`src/rtl/fpu_pkg.sv`:
```
// ----------------------------------------------------------------------------
// fpu_pkg
// Shared definitions for the FPU add/subtract scheduler slice.
//   FP_WIDTH     : IEEE-754 double width (64)
//   NUM_PORTS    : number of requesters sharing the datapath (2)
//   FPU_OP_ADD/SUB : op encoding carried on req_op / dp_op
//   port_tag_t   : identifies the requester an operation belongs to
//   issue_t      : contents of the issue register feeding the datapath
// ----------------------------------------------------------------------------
package fpu_pkg;

   localparam int FP_WIDTH  = 64;
   localparam int NUM_PORTS = 2;

   localparam logic FPU_OP_ADD = 1'b0;
   localparam logic FPU_OP_SUB = 1'b1;

   typedef logic port_tag_t;

   typedef struct packed {
      logic                op;
      port_tag_t           tag;
      logic [FP_WIDTH-1:0] a;
      logic [FP_WIDTH-1:0] b;
   } issue_t;

   // Tag of a one-hot two-port grant vector.
   function automatic port_tag_t grant_to_tag(input logic [NUM_PORTS-1:0] grant);
      return port_tag_t'(grant[1]);
   endfunction

endpackage

```
`src/rtl/fpu_addsub_sched_if.sv`:
```
// ----------------------------------------------------------------------------
// fpu_addsub_sched_if
// Bundles the requester handshakes, the response path and the shared
// datapath connection of fpu_addsub_sched.
//   req_*   : per-port request (valid/ready, op, 64-bit operands packed per port)
//   resp_*  : per-port response (valid/ready, result, ovf/unf flags)
//   dp_*    : operands to and results from the shared add/sub datapath
//   exc_sticky / exc_clear : sticky exception flags, only present when
//                            FPU_SCHED_EXC_STICKY_EN is defined
// Modports:
//   slave  : the scheduler's view
//   master : the surrounding logic (requesters plus datapath)
// ----------------------------------------------------------------------------
interface fpu_addsub_sched_if;
   import fpu_pkg::*;

   logic [NUM_PORTS-1:0]          req_valid;
   logic [NUM_PORTS-1:0]          req_ready;
   logic [NUM_PORTS-1:0]          req_op;
   logic [NUM_PORTS*FP_WIDTH-1:0] req_a;
   logic [NUM_PORTS*FP_WIDTH-1:0] req_b;

   logic [NUM_PORTS-1:0]          resp_valid;
   logic [NUM_PORTS-1:0]          resp_ready;
   logic [NUM_PORTS*FP_WIDTH-1:0] resp_result;
   logic [NUM_PORTS-1:0]          resp_ovf;
   logic [NUM_PORTS-1:0]          resp_unf;

   logic                          dp_valid;
   logic                          dp_op;
   logic [FP_WIDTH-1:0]           dp_a;
   logic [FP_WIDTH-1:0]           dp_b;
   logic [FP_WIDTH-1:0]           dp_result;
   logic                          dp_ovf;
   logic                          dp_unf;

`ifdef FPU_SCHED_EXC_STICKY_EN
   logic [1:0]                    exc_sticky;
   logic                          exc_clear;

   modport slave (
      input  req_valid, req_op, req_a, req_b, resp_ready,
      input  dp_result, dp_ovf, dp_unf, exc_clear,
      output req_ready, resp_valid, resp_result, resp_ovf, resp_unf,
      output dp_valid, dp_op, dp_a, dp_b, exc_sticky
   );

   modport master (
      output req_valid, req_op, req_a, req_b, resp_ready,
      output dp_result, dp_ovf, dp_unf, exc_clear,
      input  req_ready, resp_valid, resp_result, resp_ovf, resp_unf,
      input  dp_valid, dp_op, dp_a, dp_b, exc_sticky
   );
`else
   modport slave (
      input  req_valid, req_op, req_a, req_b, resp_ready,
      input  dp_result, dp_ovf, dp_unf,
      output req_ready, resp_valid, resp_result, resp_ovf, resp_unf,
      output dp_valid, dp_op, dp_a, dp_b
   );

   modport master (
      output req_valid, req_op, req_a, req_b, resp_ready,
      output dp_result, dp_ovf, dp_unf,
      input  req_ready, resp_valid, resp_result, resp_ovf, resp_unf,
      input  dp_valid, dp_op, dp_a, dp_b
   );
`endif

endinterface

```
`src/rtl/fpu_rr_arbiter.sv`:
```
// ----------------------------------------------------------------------------
// fpu_rr_arbiter
// Two-way round-robin arbiter with a 1-bit "last granted" pointer.
//   clk, rst      : clock, asynchronous active-high reset
//   eligible_i    : per-port eligibility (request valid and port not busy)
//   grant_o       : one-hot grant (all zero when nobody is eligible)
//   grant_tag_o   : index of the granted port
//   grant_any_o   : a grant is issued this cycle
// The pointer resets to 1 so that port 0 wins the first contested cycle.
// Every grant is an accept, because only eligible (valid) ports are granted.
// ----------------------------------------------------------------------------
module fpu_rr_arbiter
   import fpu_pkg::*;
(
   input  logic                 clk,
   input  logic                 rst,
   input  logic [NUM_PORTS-1:0] eligible_i,
   output logic [NUM_PORTS-1:0] grant_o,
   output port_tag_t            grant_tag_o,
   output logic                 grant_any_o
);

   port_tag_t last_q;
   port_tag_t last_d;

   always_comb begin
      grant_o = '0;
      case (eligible_i)
         2'b01:   grant_o = 2'b01;
         2'b10:   grant_o = 2'b10;
         // Contested: the port that did not win last time goes first.
         2'b11:   grant_o = last_q ? 2'b01 : 2'b10;
         default: grant_o = 2'b00;
      endcase
      grant_any_o = |grant_o;
      grant_tag_o = grant_to_tag(grant_o);
      last_d      = grant_any_o ? grant_tag_o : last_q;
   end

   always_ff @(posedge clk or posedge rst) begin
      if (rst) begin
         last_q <= 1'b1;
      end else begin
         last_q <= last_d;
      end
   end

endmodule

```
`src/rtl/fpu_addsub_sched.sv`:
```
// ----------------------------------------------------------------------------
// fpu_addsub_sched
// Shares one double-precision add/subtract datapath between two requesters.
// Requests are arbitrated round-robin, registered into an issue register that
// drives the datapath, tracked through its fixed latency and returned to the
// originating port with the datapath's overflow/underflow flags.
//   clk, rst    : clock, asynchronous active-high reset
//   bus (slave) : request, response and datapath signals, see
//                 fpu_addsub_sched_if
// Parameters:
//   DP_LATENCY  : cycles from dp_valid to dp_result (0 = combinational)
// Optional feature (macro FPU_SCHED_EXC_STICKY_EN): bus.exc_sticky collects
// {unf, ovf} of every captured result until bus.exc_clear; a flag arriving in
// the clearing cycle survives the clear.
// ----------------------------------------------------------------------------
module fpu_addsub_sched
   import fpu_pkg::*;
#(
   parameter int DP_LATENCY = 0
) (
   input  logic               clk,
   input  logic               rst,
   fpu_addsub_sched_if.slave  bus
);

   // ------------------------------------------------------------------
   // Arbitration
   // ------------------------------------------------------------------
   logic [NUM_PORTS-1:0] busy_all;
   logic [NUM_PORTS-1:0] eligible;
   logic [NUM_PORTS-1:0] grant;
   port_tag_t            grant_tag;
   logic                 grant_any;

   assign eligible = bus.req_valid & ~busy_all;

   fpu_rr_arbiter u_arb (
      .clk         (clk),
      .rst         (rst),
      .eligible_i  (eligible),
      .grant_o     (grant),
      .grant_tag_o (grant_tag),
      .grant_any_o (grant_any)
   );

   // req_ready is the grant itself, so it follows req_valid combinationally.
   assign bus.req_ready = grant;

   // ------------------------------------------------------------------
   // Issue register
   // ------------------------------------------------------------------
   logic [FP_WIDTH-1:0] req_a_port [NUM_PORTS];
   logic [FP_WIDTH-1:0] req_b_port [NUM_PORTS];

   genvar gi;
   generate
      for (gi = 0; gi < NUM_PORTS; gi++) begin : g_unpack
         assign req_a_port[gi] = bus.req_a[gi*FP_WIDTH +: FP_WIDTH];
         assign req_b_port[gi] = bus.req_b[gi*FP_WIDTH +: FP_WIDTH];
      end
   endgenerate

   issue_t issue_q;
   issue_t issue_d;
   logic   dp_valid_q;
   logic   dp_valid_d;

   always_comb begin
      issue_d    = issue_q;
      dp_valid_d = grant_any;
      if (grant_any) begin
         issue_d.op  = bus.req_op[grant_tag];
         issue_d.tag = grant_tag;
         issue_d.a   = req_a_port[grant_tag];
         issue_d.b   = req_b_port[grant_tag];
      end
   end

   always_ff @(posedge clk or posedge rst) begin
      if (rst) begin
         issue_q    <= '0;
         dp_valid_q <= 1'b0;
      end else begin
         issue_q    <= issue_d;
         dp_valid_q <= dp_valid_d;
      end
   end

   assign bus.dp_valid = dp_valid_q;
   assign bus.dp_op    = issue_q.op;
   assign bus.dp_a     = issue_q.a;
   assign bus.dp_b     = issue_q.b;

   // ------------------------------------------------------------------
   // Latency tracker: {valid, tag} travels alongside the datapath so the
   // result can be steered to its owner when it appears.
   // ------------------------------------------------------------------
   logic      emerge_valid;
   port_tag_t emerge_tag;

   generate
      if (DP_LATENCY == 0) begin : g_trk_comb
         assign emerge_valid = dp_valid_q;
         assign emerge_tag   = issue_q.tag;
      end else begin : g_trk_pipe
         logic      [DP_LATENCY-1:0] trk_valid_q;
         port_tag_t                  trk_tag_q [DP_LATENCY];

         always_ff @(posedge clk or posedge rst) begin
            if (rst) begin
               // Clearing the valids is what makes results still inside the
               // datapath at reset time invisible afterwards.
               trk_valid_q <= '0;
               for (int k = 0; k < DP_LATENCY; k++) begin
                  trk_tag_q[k] <= 1'b0;
               end
            end else begin
               trk_valid_q[0] <= dp_valid_q;
               trk_tag_q[0]   <= issue_q.tag;
               for (int k = 1; k < DP_LATENCY; k++) begin
                  trk_valid_q[k] <= trk_valid_q[k-1];
                  trk_tag_q[k]   <= trk_tag_q[k-1];
               end
            end
         end

         assign emerge_valid = trk_valid_q[DP_LATENCY-1];
         assign emerge_tag   = trk_tag_q[DP_LATENCY-1];
      end
   endgenerate

   // ------------------------------------------------------------------
   // Per-port busy flag and response register. A port stays busy until its
   // response is taken, so a held response can never be overwritten and the
   // datapath never needs to stall.
   // ------------------------------------------------------------------
   logic [NUM_PORTS-1:0]          resp_valid_all;
   logic [NUM_PORTS-1:0]          resp_ovf_all;
   logic [NUM_PORTS-1:0]          resp_unf_all;
   logic [NUM_PORTS*FP_WIDTH-1:0] resp_result_all;

   generate
      for (gi = 0; gi < NUM_PORTS; gi++) begin : g_port
         logic                capture;
         logic                handshake;
         logic                busy_q,       busy_d;
         logic                resp_valid_q, resp_valid_d;
         logic [FP_WIDTH-1:0] result_q,     result_d;
         logic                ovf_q,        ovf_d;
         logic                unf_q,        unf_d;

         assign capture   = emerge_valid && (emerge_tag == port_tag_t'(gi));
         assign handshake = resp_valid_q & bus.resp_ready[gi];

         always_comb begin
            busy_d       = busy_q;
            resp_valid_d = resp_valid_q;
            result_d     = result_q;
            ovf_d        = ovf_q;
            unf_d        = unf_q;
            // Grant needs !busy and a handshake needs busy, so at most one
            // of these fires in a given cycle.
            if (grant[gi]) begin
               busy_d = 1'b1;
            end else if (handshake) begin
               busy_d = 1'b0;
            end
            if (capture) begin
               resp_valid_d = 1'b1;
               result_d     = bus.dp_result;
               ovf_d        = bus.dp_ovf;
               unf_d        = bus.dp_unf;
            end else if (handshake) begin
               resp_valid_d = 1'b0;
            end
         end

         always_ff @(posedge clk or posedge rst) begin
            if (rst) begin
               busy_q       <= 1'b0;
               resp_valid_q <= 1'b0;
               result_q     <= '0;
               ovf_q        <= 1'b0;
               unf_q        <= 1'b0;
            end else begin
               busy_q       <= busy_d;
               resp_valid_q <= resp_valid_d;
               result_q     <= result_d;
               ovf_q        <= ovf_d;
               unf_q        <= unf_d;
            end
         end

         assign busy_all[gi]                                = busy_q;
         assign resp_valid_all[gi]                          = resp_valid_q;
         assign resp_ovf_all[gi]                            = ovf_q;
         assign resp_unf_all[gi]                            = unf_q;
         assign resp_result_all[gi*FP_WIDTH +: FP_WIDTH]    = result_q;
      end
   endgenerate

   assign bus.resp_valid  = resp_valid_all;
   assign bus.resp_ovf    = resp_ovf_all;
   assign bus.resp_unf    = resp_unf_all;
   assign bus.resp_result = resp_result_all;

   // ------------------------------------------------------------------
   // Sticky exception flags
   // ------------------------------------------------------------------
`ifdef FPU_SCHED_EXC_STICKY_EN
   logic [1:0] exc_sticky_q;
   logic [1:0] exc_sticky_d;

   always_comb begin
      exc_sticky_d = bus.exc_clear ? 2'b00 : exc_sticky_q;
      // Applied after the clear so a same-cycle flag is not lost.
      if (emerge_valid) begin
         exc_sticky_d = exc_sticky_d | {bus.dp_unf, bus.dp_ovf};
      end
   end

   always_ff @(posedge clk or posedge rst) begin
      if (rst) begin
         exc_sticky_q <= 2'b00;
      end else begin
         exc_sticky_q <= exc_sticky_d;
      end
   end

   assign bus.exc_sticky = exc_sticky_q;
`endif

endmodule

```
`src/flat_wrapper.sv`:
```
// flat-port wrapper written by rule: the top's interface ports become plain ports
module fpu_addsub_sched_flat import fpu_pkg::*;
#(
   parameter int DP_LATENCY = 0
)
  (clk, rst, bus_req_valid, bus_req_op, bus_req_a, bus_req_b, bus_resp_ready, bus_dp_result, bus_dp_ovf, bus_dp_unf, bus_req_ready, bus_resp_valid, bus_resp_result, bus_resp_ovf, bus_resp_unf, bus_dp_valid, bus_dp_op, bus_dp_a, bus_dp_b);
  fpu_addsub_sched_if bus_i ();
  input  logic clk;
  input  logic rst;
  input wire logic [$bits(bus_i.req_valid)-1:0] bus_req_valid;
  input wire logic [$bits(bus_i.req_op)-1:0] bus_req_op;
  input wire logic [$bits(bus_i.req_a)-1:0] bus_req_a;
  input wire logic [$bits(bus_i.req_b)-1:0] bus_req_b;
  input wire logic [$bits(bus_i.resp_ready)-1:0] bus_resp_ready;
  input wire logic [$bits(bus_i.dp_result)-1:0] bus_dp_result;
  input wire logic [$bits(bus_i.dp_ovf)-1:0] bus_dp_ovf;
  input wire logic [$bits(bus_i.dp_unf)-1:0] bus_dp_unf;
  output wire logic [$bits(bus_i.req_ready)-1:0] bus_req_ready;
  output wire logic [$bits(bus_i.resp_valid)-1:0] bus_resp_valid;
  output wire logic [$bits(bus_i.resp_result)-1:0] bus_resp_result;
  output wire logic [$bits(bus_i.resp_ovf)-1:0] bus_resp_ovf;
  output wire logic [$bits(bus_i.resp_unf)-1:0] bus_resp_unf;
  output wire logic [$bits(bus_i.dp_valid)-1:0] bus_dp_valid;
  output wire logic [$bits(bus_i.dp_op)-1:0] bus_dp_op;
  output wire logic [$bits(bus_i.dp_a)-1:0] bus_dp_a;
  output wire logic [$bits(bus_i.dp_b)-1:0] bus_dp_b;
  assign bus_i.req_valid = bus_req_valid;
  assign bus_i.req_op = bus_req_op;
  assign bus_i.req_a = bus_req_a;
  assign bus_i.req_b = bus_req_b;
  assign bus_i.resp_ready = bus_resp_ready;
  assign bus_i.dp_result = bus_dp_result;
  assign bus_i.dp_ovf = bus_dp_ovf;
  assign bus_i.dp_unf = bus_dp_unf;
  assign bus_req_ready = bus_i.req_ready;
  assign bus_resp_valid = bus_i.resp_valid;
  assign bus_resp_result = bus_i.resp_result;
  assign bus_resp_ovf = bus_i.resp_ovf;
  assign bus_resp_unf = bus_i.resp_unf;
  assign bus_dp_valid = bus_i.dp_valid;
  assign bus_dp_op = bus_i.dp_op;
  assign bus_dp_a = bus_i.dp_a;
  assign bus_dp_b = bus_i.dp_b;
  fpu_addsub_sched #(.DP_LATENCY(DP_LATENCY)) u_core (.clk(clk), .rst(rst), .bus(bus_i));
endmodule
```
`config.mk`:
```
export PLATFORM = asap7
export DESIGN_NAME = fpu_addsub_sched_flat
export DESIGN_NICKNAME = d
export VERILOG_FILES = /design/src/rtl/fpu_pkg.sv /design/src/rtl/fpu_addsub_sched_if.sv /design/src/rtl/fpu_rr_arbiter.sv /design/src/rtl/fpu_addsub_sched.sv /design/src/flat_wrapper.sv
export SDC_FILE = /design/constraint.sdc
export NUM_CORES = 1
export LEC_CHECK = 0
export BUFFER_PORTS_ARGS = -buffer_cell BUFx2_ASAP7_75t_R
export CAP_MARGIN = 20
export CORE_MARGIN = 2
export CORE_UTILIZATION = 35
export CORNER = TC
export CTS_CLUSTER_SIZE = 10
export DETAILED_ROUTE_END_ITERATION = 12
export SYNTH_ARGS = -nofsm -noshare
export SYNTH_HDL_FRONTEND = slang
export SYNTH_SLANG_ARGS = --single-unit
```
`constraint.sdc`:
```
# times in ps, capacitances in fF
create_clock -name clk -period 1315 [get_ports clk]
set_input_delay 197.25 -clock clk [delete_from_list [all_inputs] [get_ports clk]]
set_output_delay 197.25 -clock clk [all_outputs]
set_load 2 [all_outputs]
```
Yosys cells after proc, flatten, opt, wreduce, memory -nomap -nowiden
Cells that the tools add are included.
W data, S select, Z words.
{ "word_totals": {"inputBits": 330, "word_cells": 50, "output_inout_bits": 266, "regBits": 268} }
{ "op_classes": {"reduce_logical": 7, "n_bitwise": 6, "order_cmp": 2, "eq_ne": 3, "muxes": 16} }
{ "op_table": {"columns": ["operator", "n"], "rows": [
  ["$mux W64", 6],
  ["$mux W1", 8],
  ["$reduce_bool A2 Y1", 4],
  ["$pmux W2 S3", 1],
  ["$eq A2 B2 Y1 const B", 2],
  ["$and A1 B1 Y1", 2],
  ["$and A2 B2 Y2", 1],
  ["$eq A2 B1 Y1 const B", 1],
  ["$ge A2 B2 Y1 const B", 1],
  ["$logic_and A1 B1 Y1", 2],
  ["$lt A1 B2 Y1 const B", 1],
  ["$mux W2", 1],
  ["$not A1 Y2", 1],
  ["$not A2 Y2", 1],
  ["$reduce_or A2 Y1", 1],
  ["$not A1 Y1", 1]
]} }

Longest topological paths before layout
Gate-level depths: netlist of the first run.
{ "logic_depth": {"depth_word": 8, "ltp_mapped": 6, "mapped_depth_nobuf": 3} }

By module
Synthesis of the first run repeated with hierarchy kept, for this count alone.
{ "unflattened": {"hier_cells": 1438, "area_unflattened_um2": 196.888} }
{ "modules_own_cells": {"columns": ["mod", "n_inst", "seq_area_each_um2", "area_each_um2", "cells_each"], "rows": [
  ["fpu_addsub_sched", 1, 101.214, 195.722, 1427],
  ["fpu_rr_arbiter", 1, 0.379, 1.166, 11]
]} }

Worst setup path before layout of the first run
No wires, ideal clock.
{ "synth_timing": {"kind": "input port to output port", "startpoint": "input port bus_req_valid[1]", "endpoint": "output port bus_req_ready[1]", "path_stages": 4, "n_path_buf": 2, "t_required_ps": 1117.8, "arrival_time_ps": 307.0, "setup_slack_ps": 810.7, "cell_sequence": "AND2x2 > OA21x2 > BUFx2 > BUFx2"} }
{ "synth_via": {"elab_chain_cells": 3, "elab_cells_between_ends": 5, "cone_classes": "eq/ne: 3; mux: 1; bitwise: 1"} }
{ "synth_rtl": {"columns": ["item", "line", "source"], "rows": [
  ["from (decl)", "flat_wrapper.sv:10", "input wire logic [$bits(bus_i.req_valid)-1:0] bus_req_valid;"],
  ["$and A2 B2 Y2 *", "fpu_addsub_sched.sv:35", "assign eligible = bus.req_valid & ~busy_all;"],
  ["$eq A2 B2 Y1 / $eq A2 B1 Y1 (equally long branches)", "fpu_rr_arbiter.sv:28", "case (eligible_i)"],
  ["$pmux W2 S3 *", "fpu_rr_arbiter.sv:28", null],
  ["to (decl)", "flat_wrapper.sv:18", "output wire logic [$bits(bus_i.req_ready)-1:0] bus_req_ready;"]
]} }
Every way passes the cells marked *; elsewhere a longest branch is shown, timed or not.

Worst setup path in the final report of the first run
{ "layout_timing": {"startpoint": "input port bus_req_valid[0]", "endpoint": "output port bus_req_ready[1]"} }
The elaborated chain is that of the path after synthesis.

==> summary.md, run 1 <==
| Metric | Value |
|---|---|
| HP Start | u_core.g_port[1].resp_valid_q |
| Critical path type | in -> out |
| Reg2reg path depth | 4 |
| CTS Buffer Depth | 3 |
| DRT antenna net count | 0 |
| Yosys warns | 1 |
| Overall Power | 1.36 mW |
| Comb pwr share | 0.467 |
| Synth Area per Inst | 0.164 sq um |
| Hold Path Class | reg -> reg |
| Final slew viol count | 66 |
| Final hold vios | 0 |
| Crit Path Max Fanout | 48 |
| Final Setup Violations | 0 |
| CTS clk-pin slew, worst paths | 11 ps |
| Adder-Cell Fraction of Synth Area | 0 |
| Power density cells | 5800 nW/um^2 |
| Clock power share | 0.184 |
| Post-route minimum period | 571 ps |
| Worst-path cell chain | BUFx2 > NAND2x2 > OA21x2 > BUFx2 |
| Die Ht | 26.0 microns |
| First-pass iteration count of the detailed router | 4 |
| Final Cycle Share | 0.434 |
| First-pass GRT wire length | 8.53 mm |
| Least-Margin Pin Slew | 349 ps |
| Largest family of logic cells by synthesized area | compound AO/OA/AOI/OAI gates |
| Worst setup SP type | input port |
| Share of cells above drive strength 1 | 0.490 |
| Clk Tree Root Cell | BUFx8 |
| FF-to-FF Start | u_core.bus.dp_valid |
| Internal power | 0.880 mW |
| Status | finished, violations left |
| Max Cap Violations | 0 |
| Max stage delay on crit path | 87 ps |
| Post-synthesis cell area | 170 sq um |
| CTS tree | done |
| Gate count after technology mapping | 1032 |
| DR WL/cell | 3.02 microns |
| Hold Path Stages | 1 |
| Failing checks | max-slew violations |
| Seq/Total Area, Yosys | 0.599 |
| Netlist cell types | 16 |
| Post-synthesis xor/xnor area fraction | 0 |
| GPL Wtd Cong | 0.607 |
| Most frequent cells in the layout | BUFx2, DFFASRHQNx1, TIEHIx1 |
| Peak supply drop | 3.25 mV |
| Psw | 0.475 mW |
| Flops & latches, synth | 268 |
| GRT Residual Overflow | 0 |
| Fillers | 2451 |
| Die X | 26.0 microns |
| Die area | 676 sq um |
| Worst EP arrival | 374 ps |
| Simple-Gate Fraction of Synth Area | 0.0715 |
| H-Tree Level Count | 1 |
| Final HPWL from detailed placement | 4.64 mm |
| TritonCTS Buffers | 30 |
| Post-Route WL | 6.06 mm |
| Num rows | 80 |
| Core Area | 474 sq um |
| Antenna cell count | 0 |
| Layout net count | 2180 |
| Hold Path End | u_core.g_port[1].resp_valid_q |
| Clk_skew | 9.06 ps |
| # hold bufs at CTS | 0 |
| Worst-Skew Late Latency | 97 ps |
| Most common cell after layout, fill and taps aside | BUFx2 |
| Number of port buffers | 595 |
| Slowest CP cell | OA21x2 |
| Post-synthesis compound-gate area fraction | 0.218 |
| Area grow syn2layout | 37.7% |
| Fmax | 1750 MHz |
| Vias per cell | 7.02 |
| Critical Path Most Common Cell | BUFx2 |
| Resize count post-CTS | 0 |
| Overall Global Routing Usage | 0.103 |
| Worst setup EP type | output port |
| Vias | 14100 |
| Largest net degree at the start of global routing | 134 |
| RSZ-0062 raised after global routing | false |
| Req. time, crit path | 1118 ps |
| Vias in the first global route | 13000 |
| TNS Setup | 0 ps |
| Sw frac | 0.351 |
| Post-CTS setup buffer count | 0 |
| Leakage | 154 nW |
| CTS Sinks | 268 |
| Worst R2R End | u_core.g_port[1].result_q[58] |
| I/O pin count | 596 |
| Max_slew headroom | -0.0910 |
| Sequential power share | 0.348 |
| # DRC | 0 |
| Number of DRC markers in iteration 0 | 307 |
| Starting Density | 0.358 |
| Flop-to-flop setup slack | 850 ps |
## critical path: cells and delay by family
family	cells	cell delay, ps
buffers and inverters	2	68
and+or+nand+nor	1	16
AOI/OAI and AO/OA	1	87
## layout make-up
type | count | area (sq um) | area share
Clock buffer | 32 | 9.68 | 0.0415
Timing Repair Buffer | 605 | 44.9 | 0.192
Sequential cell | 268 | 102 | 0.435
Inverter | 269 | 11.8 | 0.0506
Tap cell | 160 | 4.67 | 0.0200
Tie cell | 268 | 11.7 | 0.0502
Multi-Input combinational cell | 408 | 49.1 | 0.210
## power groups by stage
stage | Combinational, mW | Clock [mW] | Sequential, mW
floorplan | 0.442 | 0 | 0.473
global placement | 0.633 | 0 | 0.474
detailed placement | 0.634 | 0 | 0.475
CTS | 0.636 | 0.252 | 0.473
global route | 0.666 | 0.261 | 0.478
finish | 0.633 | 0.250 | 0.472
## cell usage after synthesis
master,number,share of area
BUFx6f,9,0.0077
OA21x2,133,0.080
OR3x1,66,0.034
BUFx3,7,0.0036
BUFx2,70,0.030
OR2x2,3,0.0015
AOI21x1,4,0.0028
AO21x1,3,0.0015
TIEHIx1,1,0.00026
NAND2x2,1,0.00086
NAND2x1,66,0.034
DFFASRHQNx1,268,0.60
OAI21x1,1,0.00069
INVx1,269,0.069
AND2x2,2,0.0010
AO222x2,129,0.13
## worst max-delay path by stage
stage	start	to	slack, ps
3_3_place_gp	bus_req_valid[0]	bus_req_ready[1]	745
3_5_place_dp	bus_req_valid[0]	bus_req_ready[1]	745
5_1_grt	bus_req_valid[0]	bus_req_ready[1]	740
2_1_floorplan	rst	u_core.u_arb.last_q	101
6_report	bus_req_valid[0]	bus_req_ready[1]	744
4_1_cts	bus_req_valid[0]	bus_req_ready[1]	744
## flip-flops by register name (all words and copies together), names as in the netlist
signal,count
u_core.g_port.unf_q,2
u_core.bus.dp_b,64
u_core.bus.dp_valid,1
u_core.g_port.resp_valid_q,2
u_core.g_port.ovf_q,2
u_core.bus.dp_a,64
u_core.emerge_tag,1
u_core.g_port.busy_q,2
u_core.u_arb.last_q,1
u_core.bus.dp_op,1
u_core.g_port.result_q,128
## cells by family (layout without fill, tap and decap cells)
| logic type | Yosys count | after routing |
|---|---|---|
| AO/OA/AOI/OAI | 270 | 270 |
| AND/OR/NAND/NOR | 138 | 138 |
| other | 1 | 268 |
| flip-flops | 268 | 268 |
| buffers and inverters | 355 | 906 |
## layer usage
layer  up-vias  GRT usage  routed length [microns]
M4         352     0.0998                     1280
M6           0          0                        1
M2        7605      0.205                     1970
M3        1326      0.150                     2130
M7           -          0                        0
M1        4829          -                        -
M5           8     0.0689                      686
## stage by stage
step / hold slack (ps) / setup WS (ps) / instances / util / cell area, sq um
floorplan: 54.9 / 101 / 1299 / - / 181
global placement: 56.7 / 745 / 1977 / 0.472 / 223
detailed placement: 57.1 / 745 / 1977 / 0.472 / 223
CTS: 56.9 / 744 / 2009 / 0.492 / 233
global route: 58.2 / 740 / 2010 / 0.493 / 233
finish: 56.5 / 744 / 2010 / 0.493 / 233
(Power assumes the default switching activity.)
==> run 2, diff against run 1 <==
--- a/config.mk
+++ b/config.mk
@@ -5,6 +5,7 @@
 export SDC_FILE = /design/constraint.sdc
 export NUM_CORES = 1
 export LEC_CHECK = 0
+export ABC_AREA = 1
 export BUFFER_PORTS_ARGS = -buffer_cell BUFx2_ASAP7_75t_R
 export CAP_MARGIN = 20
 export CORE_MARGIN = 2
==> constraint.sdc (replaced) <==
# times in ps, capacitances in fF
create_clock -name clk -period 520 [get_ports clk]
set_input_delay 78 -clock clk [delete_from_list [all_inputs] [get_ports clk]]
set_output_delay 78 -clock clk [all_outputs]
set_load 2 [all_outputs]
==> run 2 against run 1 <==
Compared with the run above:
- clock-buffer cell count decreased by 1
- core utilization fell by 0.89 points
- sequential power rose by 140%
- sequential share of layout area is 9.9 points lower
- clock skew is 2.0 ps higher
- the flow still finishes with violations (max-slew violations)
==> summary.md, run 2 <==
| Metric | Value |
|---|---|
| Netlist cell types | 20 (+4) |
| Area grow syn2layout | 36.0% |
| Synth Area per Inst | 0.129 sq um (-22%) |
| CTS clk-pin slew, worst paths | 13 ps (+2 ps) |
| Max Cap Violations | 0 (unchanged) |
| Final hold slack | 4.75 ps (-51.7 ps) |
| First-pass iteration count of the detailed router | 4 (unchanged) |
| CTS Sinks | 268 (unchanged) |
| Die X | 29.2 microns (+12%) |
| Failing checks | max-slew violations |
| Worst-Skew Late Latency | 101 ps (+4 ps) |
| Final slew viol count | 12 (-82%) |
| RSZ-0062 raised after global routing | false |
| Largest net degree at the start of global routing | 130 (-3.0%) |
| Post-synthesis cell area | 222 sq um (+31%) |
| Peak supply drop | 4.53 mV (+39%) |
| Req. time, crit path | 442 ps (-676 ps) |
| Final HPWL from detailed placement | 5.41 mm (+17%) |
| Critical path type | reg -> out |
| Flip-flop count of the largest register after layout | 128 (unchanged) |
| Most frequent cells in the layout | BUFx2, INVx1, DFFASRHQNx1, TIEHIx1, AOI21x1 |
| Crit Path Max Fanout | 67 (+40%) |
| Most common cell after layout, fill and taps aside | BUFx2 |
| Post-route minimum period | 423 ps |
| Seq/Total Area, Yosys | 0.457 (-0.142) |
| Ys async rst share | 1.00 (unchanged) |
| Count leader, synth | INVx1 |
| Area of the multi-input gates | 92.6 sq um (+89%) |
| Num rows | 92 (+15%) |
| Hold Path Class | in -> reg |
| I/O pin count | 596 (unchanged) |
| Clk Tree Root Cell | BUFx8 |
| # DRC | 0 (unchanged) |
| DR WL/cell | 2.52 microns (-16%) |
| Worst setup SP type | register |
| TNS Setup | 0 ps (unchanged) |
| GRT Residual Overflow | 0 (unchanged) |
| Vias in the first global route | 17600 (+36%) |
| Storage cell area | 102 sq um (unchanged) |
| Share of the synthesized area in the top cell type | 0.457 (-0.142) |
| Die area | 852 sq um (+26%) |
| CTS tree | done |
| Overall Global Routing Usage | 0.101 (-0.00192) |
| Fillers | 3314 (+35%) |
| Vias per cell | 6.48 (-7.8%) |
| Status | finished, violations left |
| Flops & latches, synth | 268 (unchanged) |
| Final Cycle Share | 0.813 |
| Power density cells | 12200 nW/um^2 (+110%) |
| Number of port buffers | 595 (unchanged) |
| Layout net count | 3043 (+40%) |
| Yosys warns | 1 (unchanged) |
| Least-Margin Pin Slew | 328 ps (-21.4 ps) |
| Final hold vios | 0 (unchanged) |
| Share of cells above drive strength 1 | 0.317 (-0.174) |
| Clk_skew | 11.0 ps (+1.97 ps) |
| Gate count after technology mapping | 1724 (+67%) |
| First-pass GRT wire length | 10.9 mm (+28%) |
| Top cells by area, synth | DFFASRHQNx1, AOI21x1, INVx1, NOR2x1, OAI21x1 |
| Vias | 19100 (+35%) |
| Final Setup Violations | 0 (unchanged) |
| Number of DRC markers in iteration 0 | 285 (-7.2%) |
| Die Ht | 29.2 microns (+12%) |
| TritonCTS Buffers | 30 (unchanged) |
| DRT antenna net count | 0 (unchanged) |
| Synth top cells by count | INVx1, DFFASRHQNx1, AOI21x1, NOR2x1 |
| Starting Density | 0.356 (-0.00193) |
| Core Area | 624 sq um (+32%) |
| Fmax | 2370 MHz |
| Antenna cell count | 0 (unchanged) |
| Leakage | 204 nW (+33%) |
| Leading area contributor after synthesis | DFFASRHQNx1 |
| Worst EP arrival | 345 ps (-29 ps) |
| Worst setup EP type | output port |
| Post-CTS setup buffer count | 0 (unchanged) |
| Largest Register | u_core.g_port.result_q |
| GPL Wtd Cong | 0.586 (-3.5%) |
| Post-Route WL | 7.43 mm (+22%) |
| H-Tree Level Count | 1 (unchanged) |
| Max_slew headroom | -0.0241 (+0.0668) |
| Most used DFF post-synth | DFFASRHQNx1 |
| CTS Buffer Depth | 3 (unchanged) |
-- run 2: changes by cell type in the layout (fill, tap and decap cells not counted), sizes merged, moves of 69 or more --
cell	before	now
NOR2	0	196
OA21	133	1
OAI21	1	131
AO222	129	0
INV	269	401
AO21	3	135
BUF	637	849
NAND2	67	136
AOI21	4	258
-- run 2: repair_timing --
| action | CTS | global route |
|---|---|---|
| hold buffers | 196 | 2 |
| resized for setup | 0 | 0 |
| hold endpoints to repair | 207 | 2 |
-- run 2: critical path, cell delays in order (launching register included) --
cell         delay [ps]
DFFASRHQNx1          71
INVx2                16
BUFx3                77
BUFx2                51
-- run 2: area by class of cell --
| type | count | share of cell area |
|---|---|---|
| inverters | 401 | 0.0589 |
| clock inverters | 1 | 0.00183 |
| flip-flops and latches | 268 | 0.336 |
| tie cells | 268 | 0.0388 |
| repair buffers | 818 | 0.204 |
| multi-input cells | 926 | 0.307 |
| clock buffers | 31 | 0.0310 |
| well taps | 231 | 0.0223 |
-- run 2: per-stage QoR --
| stage | power [mW] | worst slack, ps | std cells | utilization | cell area (sq um) |
|---|---|---|---|---|---|
| 6_report | 3.69 | 97.2 | 2944 | 0.484 | 302 |
| 5_1_grt | 3.85 | 84.8 | 2944 | 0.484 | 302 |
| 4_1_cts | 3.71 | 106 | 2940 | 0.483 | 301 |
| 3_5_place_dp | 3.03 | 180 | 2712 | 0.444 | 277 |
| 3_3_place_gp | 3.02 | 185 | 2712 | 0.444 | 277 |
| 2_1_floorplan | 2.51 | 100 | 1991 | - | 234 |
-- run 2: per-layer routing --
metal,global-route usage,wire length [microns]
M2,0.223,2630
M3,0.177,3130
M4,0.0637,1170
M5,0.0373,500
M6,0,0
M7,0,0
-- run 2: report_power, final --
group	leakage [nW]	total [mW]	switching, mW	internal, mW
clock network	15.3	0.642	0.256	0.386
logic	144	1.93	1.18	0.751
registers	45.2	1.13	0.118	1.01
-- run 2: cells by family (layout without fill, tap and decap cells) --
family,Yosys count,count (layout),synth area share
other,1,268,0.000197
AOI/OAI and AO/OA,525,525,0.258
buffers and inverters,529,1251,0.125
and+or+nand+nor,401,401,0.159
DFF,268,268,0.457
-- run 2: path summary, 6_finish.rpt --
| kind | from | endpoint | slack [ps] | depth (start not counted) |
|---|---|---|---|---|
| max reg2reg | u_core.g_port[1].busy_q | u_core.bus.dp_a[12] | 120 | 6 |
| min in group asynchronous | rst | u_core.bus.dp_a[60] | 7 | 4 |
| max in group asynchronous | rst | u_core.bus.dp_a[10] | 303 | 5 |
| min reg2reg | u_core.g_port[0].resp_valid_q | u_core.g_port[0].resp_valid_q | 57 | 1 |
| max | u_core.bus.dp_valid | bus_dp_valid | 97 | 3 |
| min | bus_req_a[61] | u_core.bus.dp_a[61] | 5 | 4 |
==> run 3, diff against run 2 <==
==> constraint.sdc (replaced) <==
# times in ps, capacitances in fF
create_clock -name clk -period 390 [get_ports clk]
set_input_delay 58.5 -clock clk [delete_from_list [all_inputs] [get_ports clk]]
set_output_delay 58.5 -clock clk [all_outputs]
set_load 2 [all_outputs]
==> run 3 against run 2 <==
Compared with the run above:
- the flow now finishes without violations
- total power up 41%
- non-clock buffer count rose by 333
- flip-flop and latch count unchanged
- global-route usage increased by 0.27 points
- final cell count grew 11%
- die area is the same
- sequential power up 33%
- largest cell class unchanged
==> summary.md, run 3 (synthesized netlist as in run 2, its figures left out) <==
| Metric | Value |
|---|---|
| First-pass GRT wire length | 11.3 mm (+3.8%) |
| Hold Path Stages | 5 (+1) |
| Number of DRC markers in iteration 0 | 419 (+47%) |
| Worst slack at placement | 75.3 ps (-104 ps) |
| Least-Margin Pin Slew | 299 ps (-28.5 ps) |
| Worst setup SP type | register |
| CTS Sinks | 268 (unchanged) |
| Critical path type | reg -> reg |
| RSZ-0062 raised after global routing | false |
| Leakage | 233 nW (+14%) |
| CTS tree | done |
| Die area | 852 sq um (unchanged) |
| Vias per cell | 6.21 (-4.2%) |
| Hold Path Class | in -> reg |
| Max stage delay on crit path | 75 ps (-2 ps) |
| Final Setup Violations | 0 (unchanged) |
| CTS Buffer Depth | 3 (unchanged) |
| Final hold vios | 0 (unchanged) |
| Final hold slack | 2.92 ps (-1.82 ps) |
| Crit Path Max Fanout | 85 (+27%) |
| Critical Path Most Common Cell | BUFx24 |
| Clk Tree Root Cell | BUFx8 |
| Worst setup EP type | register |
| Max Cap Violations | 0 (unchanged) |
| Die Ht | 29.2 microns (unchanged) |
| Worst-path cell chain | NAND3x1 > BUFx24 > BUFx24 > AOI21x1 > OAI21x1 > BUFx2 |
| GPL Wtd Cong | 0.583 (-0.43%) |
| Storage cell area | 102 sq um (unchanged) |
| Antenna cell count | 0 (unchanged) |
| Layout net count | 3376 (+11%) |
| FF-to-FF Start | u_core.g_port[1].busy_q |
| Reg2reg path depth | 6 (unchanged) |
| Status | complete, no violations |
| Flip-flop count of the largest register after layout | 128 (unchanged) |
| Starting Density | 0.356 (unchanged) |
| Most frequent cells in the layout | BUFx2, INVx1, DFFASRHQNx1, TIEHIx1, AOI21x1 |
| Final slew viol count | 0 (-12) |
| TNS Setup | 0 ps (unchanged) |
| Overall Global Routing Usage | 0.104 (+0.00273) |
| DR WL/cell | 2.32 microns (-8.1%) |
| Routed length on M2 | 2.59 mm (-1.4%) |
| Hold Path End | u_core.bus.dp_a[55] |
| Final HPWL from detailed placement | 5.52 mm (+2.0%) |
| Number of port buffers | 595 (unchanged) |
| DRT antenna net count | 0 (unchanged) |
| M3 routed wirelength | 3.27 mm (+4.6%) |
| Final core utilization | 0.526 (+0.0415) |
| Post-route minimum period | 387 ps |
| Vias | 20300 (+6.6%) |
| H-Tree Level Count | 1 (unchanged) |
| Largest Register | u_core.g_port.result_q |
| Die X | 29.2 microns (unchanged) |
| Flop-to-flop setup slack | 3 ps (-117 ps) |
| Most common cell after layout, fill and taps aside | BUFx2 |
| Area of the multi-input gates | 92.7 sq um (about the same) |
| Power density cells | 15900 nW/um^2 (+30%) |
| Vias in the first global route | 19300 (+9.3%) |
| Share of cells above drive strength 1 | 0.392 (+0.0750) |
| Peak supply drop | 5.06 mV (+12%) |
| Worst EP arrival | 464 ps (+119 ps) |
| Fmax | 2580 MHz |
| Req. time, crit path | 466 ps (+24 ps) |
| # DRC | 0 (unchanged) |
| Worst-Skew Late Latency | 100 ps (about the same) |
| Final Cycle Share | 0.993 |
| Slowest CP cell | DFFASRHQNx1 |
| Final worst slack | 2.61 ps (-94.6 ps) |
| Core Area | 624 sq um (unchanged) |
| Worst R2R End | u_core.bus.dp_a[62] |
| HP Start | bus_req_a[119] |
| M4 wire len | 1.25 mm (+6.4%) |
| First-pass iteration count of the detailed router | 4 (unchanged) |
| I/O pin count | 596 (unchanged) |
| Num rows | 92 (unchanged) |
| Largest net degree at the start of global routing | 116 (-11%) |
| TritonCTS Buffers | 30 (unchanged) |
| Fillers | 3346 (+0.97%) |
| Max_slew headroom | 0.0650 (+0.0892) |
| Area grow syn2layout | 47.6% |
| Post-Route WL | 7.60 mm (+2.3%) |
| Clk_skew | 10.3 ps (-0.764 ps) |
| CTS clk-pin slew, worst paths | 12 ps (about the same) |
| GRT Residual Overflow | 0 (unchanged) |
[run 3: through the flow]
step / total power, mW / std cells / area, sq um
final: 5.21 / 3277 / 328
after global routing: 5.41 / 3277 / 328
after CTS: 5.20 / 3265 / 326
after detailed placement: 4.06 / 2717 / 278
after global placement: 4.04 / 2717 / 278
after floorplan: 3.34 / 1991 / 234
[run 3: worst max path at each step]
stage	start	to	slack [ps]
final	u_core.g_port[1].busy_q	u_core.bus.dp_a[62]	3
after global routing	u_core.g_port[1].busy_q	bus_req_ready[1]	3
after CTS	u_core.g_port[1].busy_q	bus_req_ready[1]	7
after detailed placement	bus_req_valid[0]	u_core.bus.dp_a[60]	75
after global placement	bus_req_valid[0]	u_core.bus.dp_b[3]	82
after floorplan	rst	u_core.u_arb.last_q	74
[run 3: report_power, final]
group	switching, mW	internal (mW)	total, mW
sequential	0.158	1.35	1.50
clock	0.334	0.510	0.845
combinational	1.64	1.22	2.86
total	2.14	3.07	5.21
[run 3: worst max-delay path, delay by kind of cell, from the launching register on]
kind	cells	cell delay (ps)
buffers and inverters	3	95
flip-flops	1	75
AO/OA/AOI/OAI	2	51
AND/OR/NAND/NOR	1	41
[run 3: cell type report]
type                       instances  share of cell area
sequential                       268               0.310
multi-input combinational        926               0.283
timing repair buffer            1151               0.267
inverter                         401              0.0544
tie                              268              0.0358
clock buffer                      31              0.0285
tap                              231              0.0205
clock inverter                     1             0.00116
[run 3: layer usage]
layer	share of wire	global-route usage
M7	0	0
M6	0.00039	0
M5	0.065	0.0377
M4	0.16	0.0682
M3	0.43	0.187
M2	0.34	0.221
[run 3: what timing repair did]
item | in CTS | in global routing
setup buffers | 0 | 1
cloned | 0 | 0
setup endpoints to repair | 1 | 1
resized for setup | 1 | 1
endpoints found under the hold margin | 336 | 7
hold buffers | 516 | 8
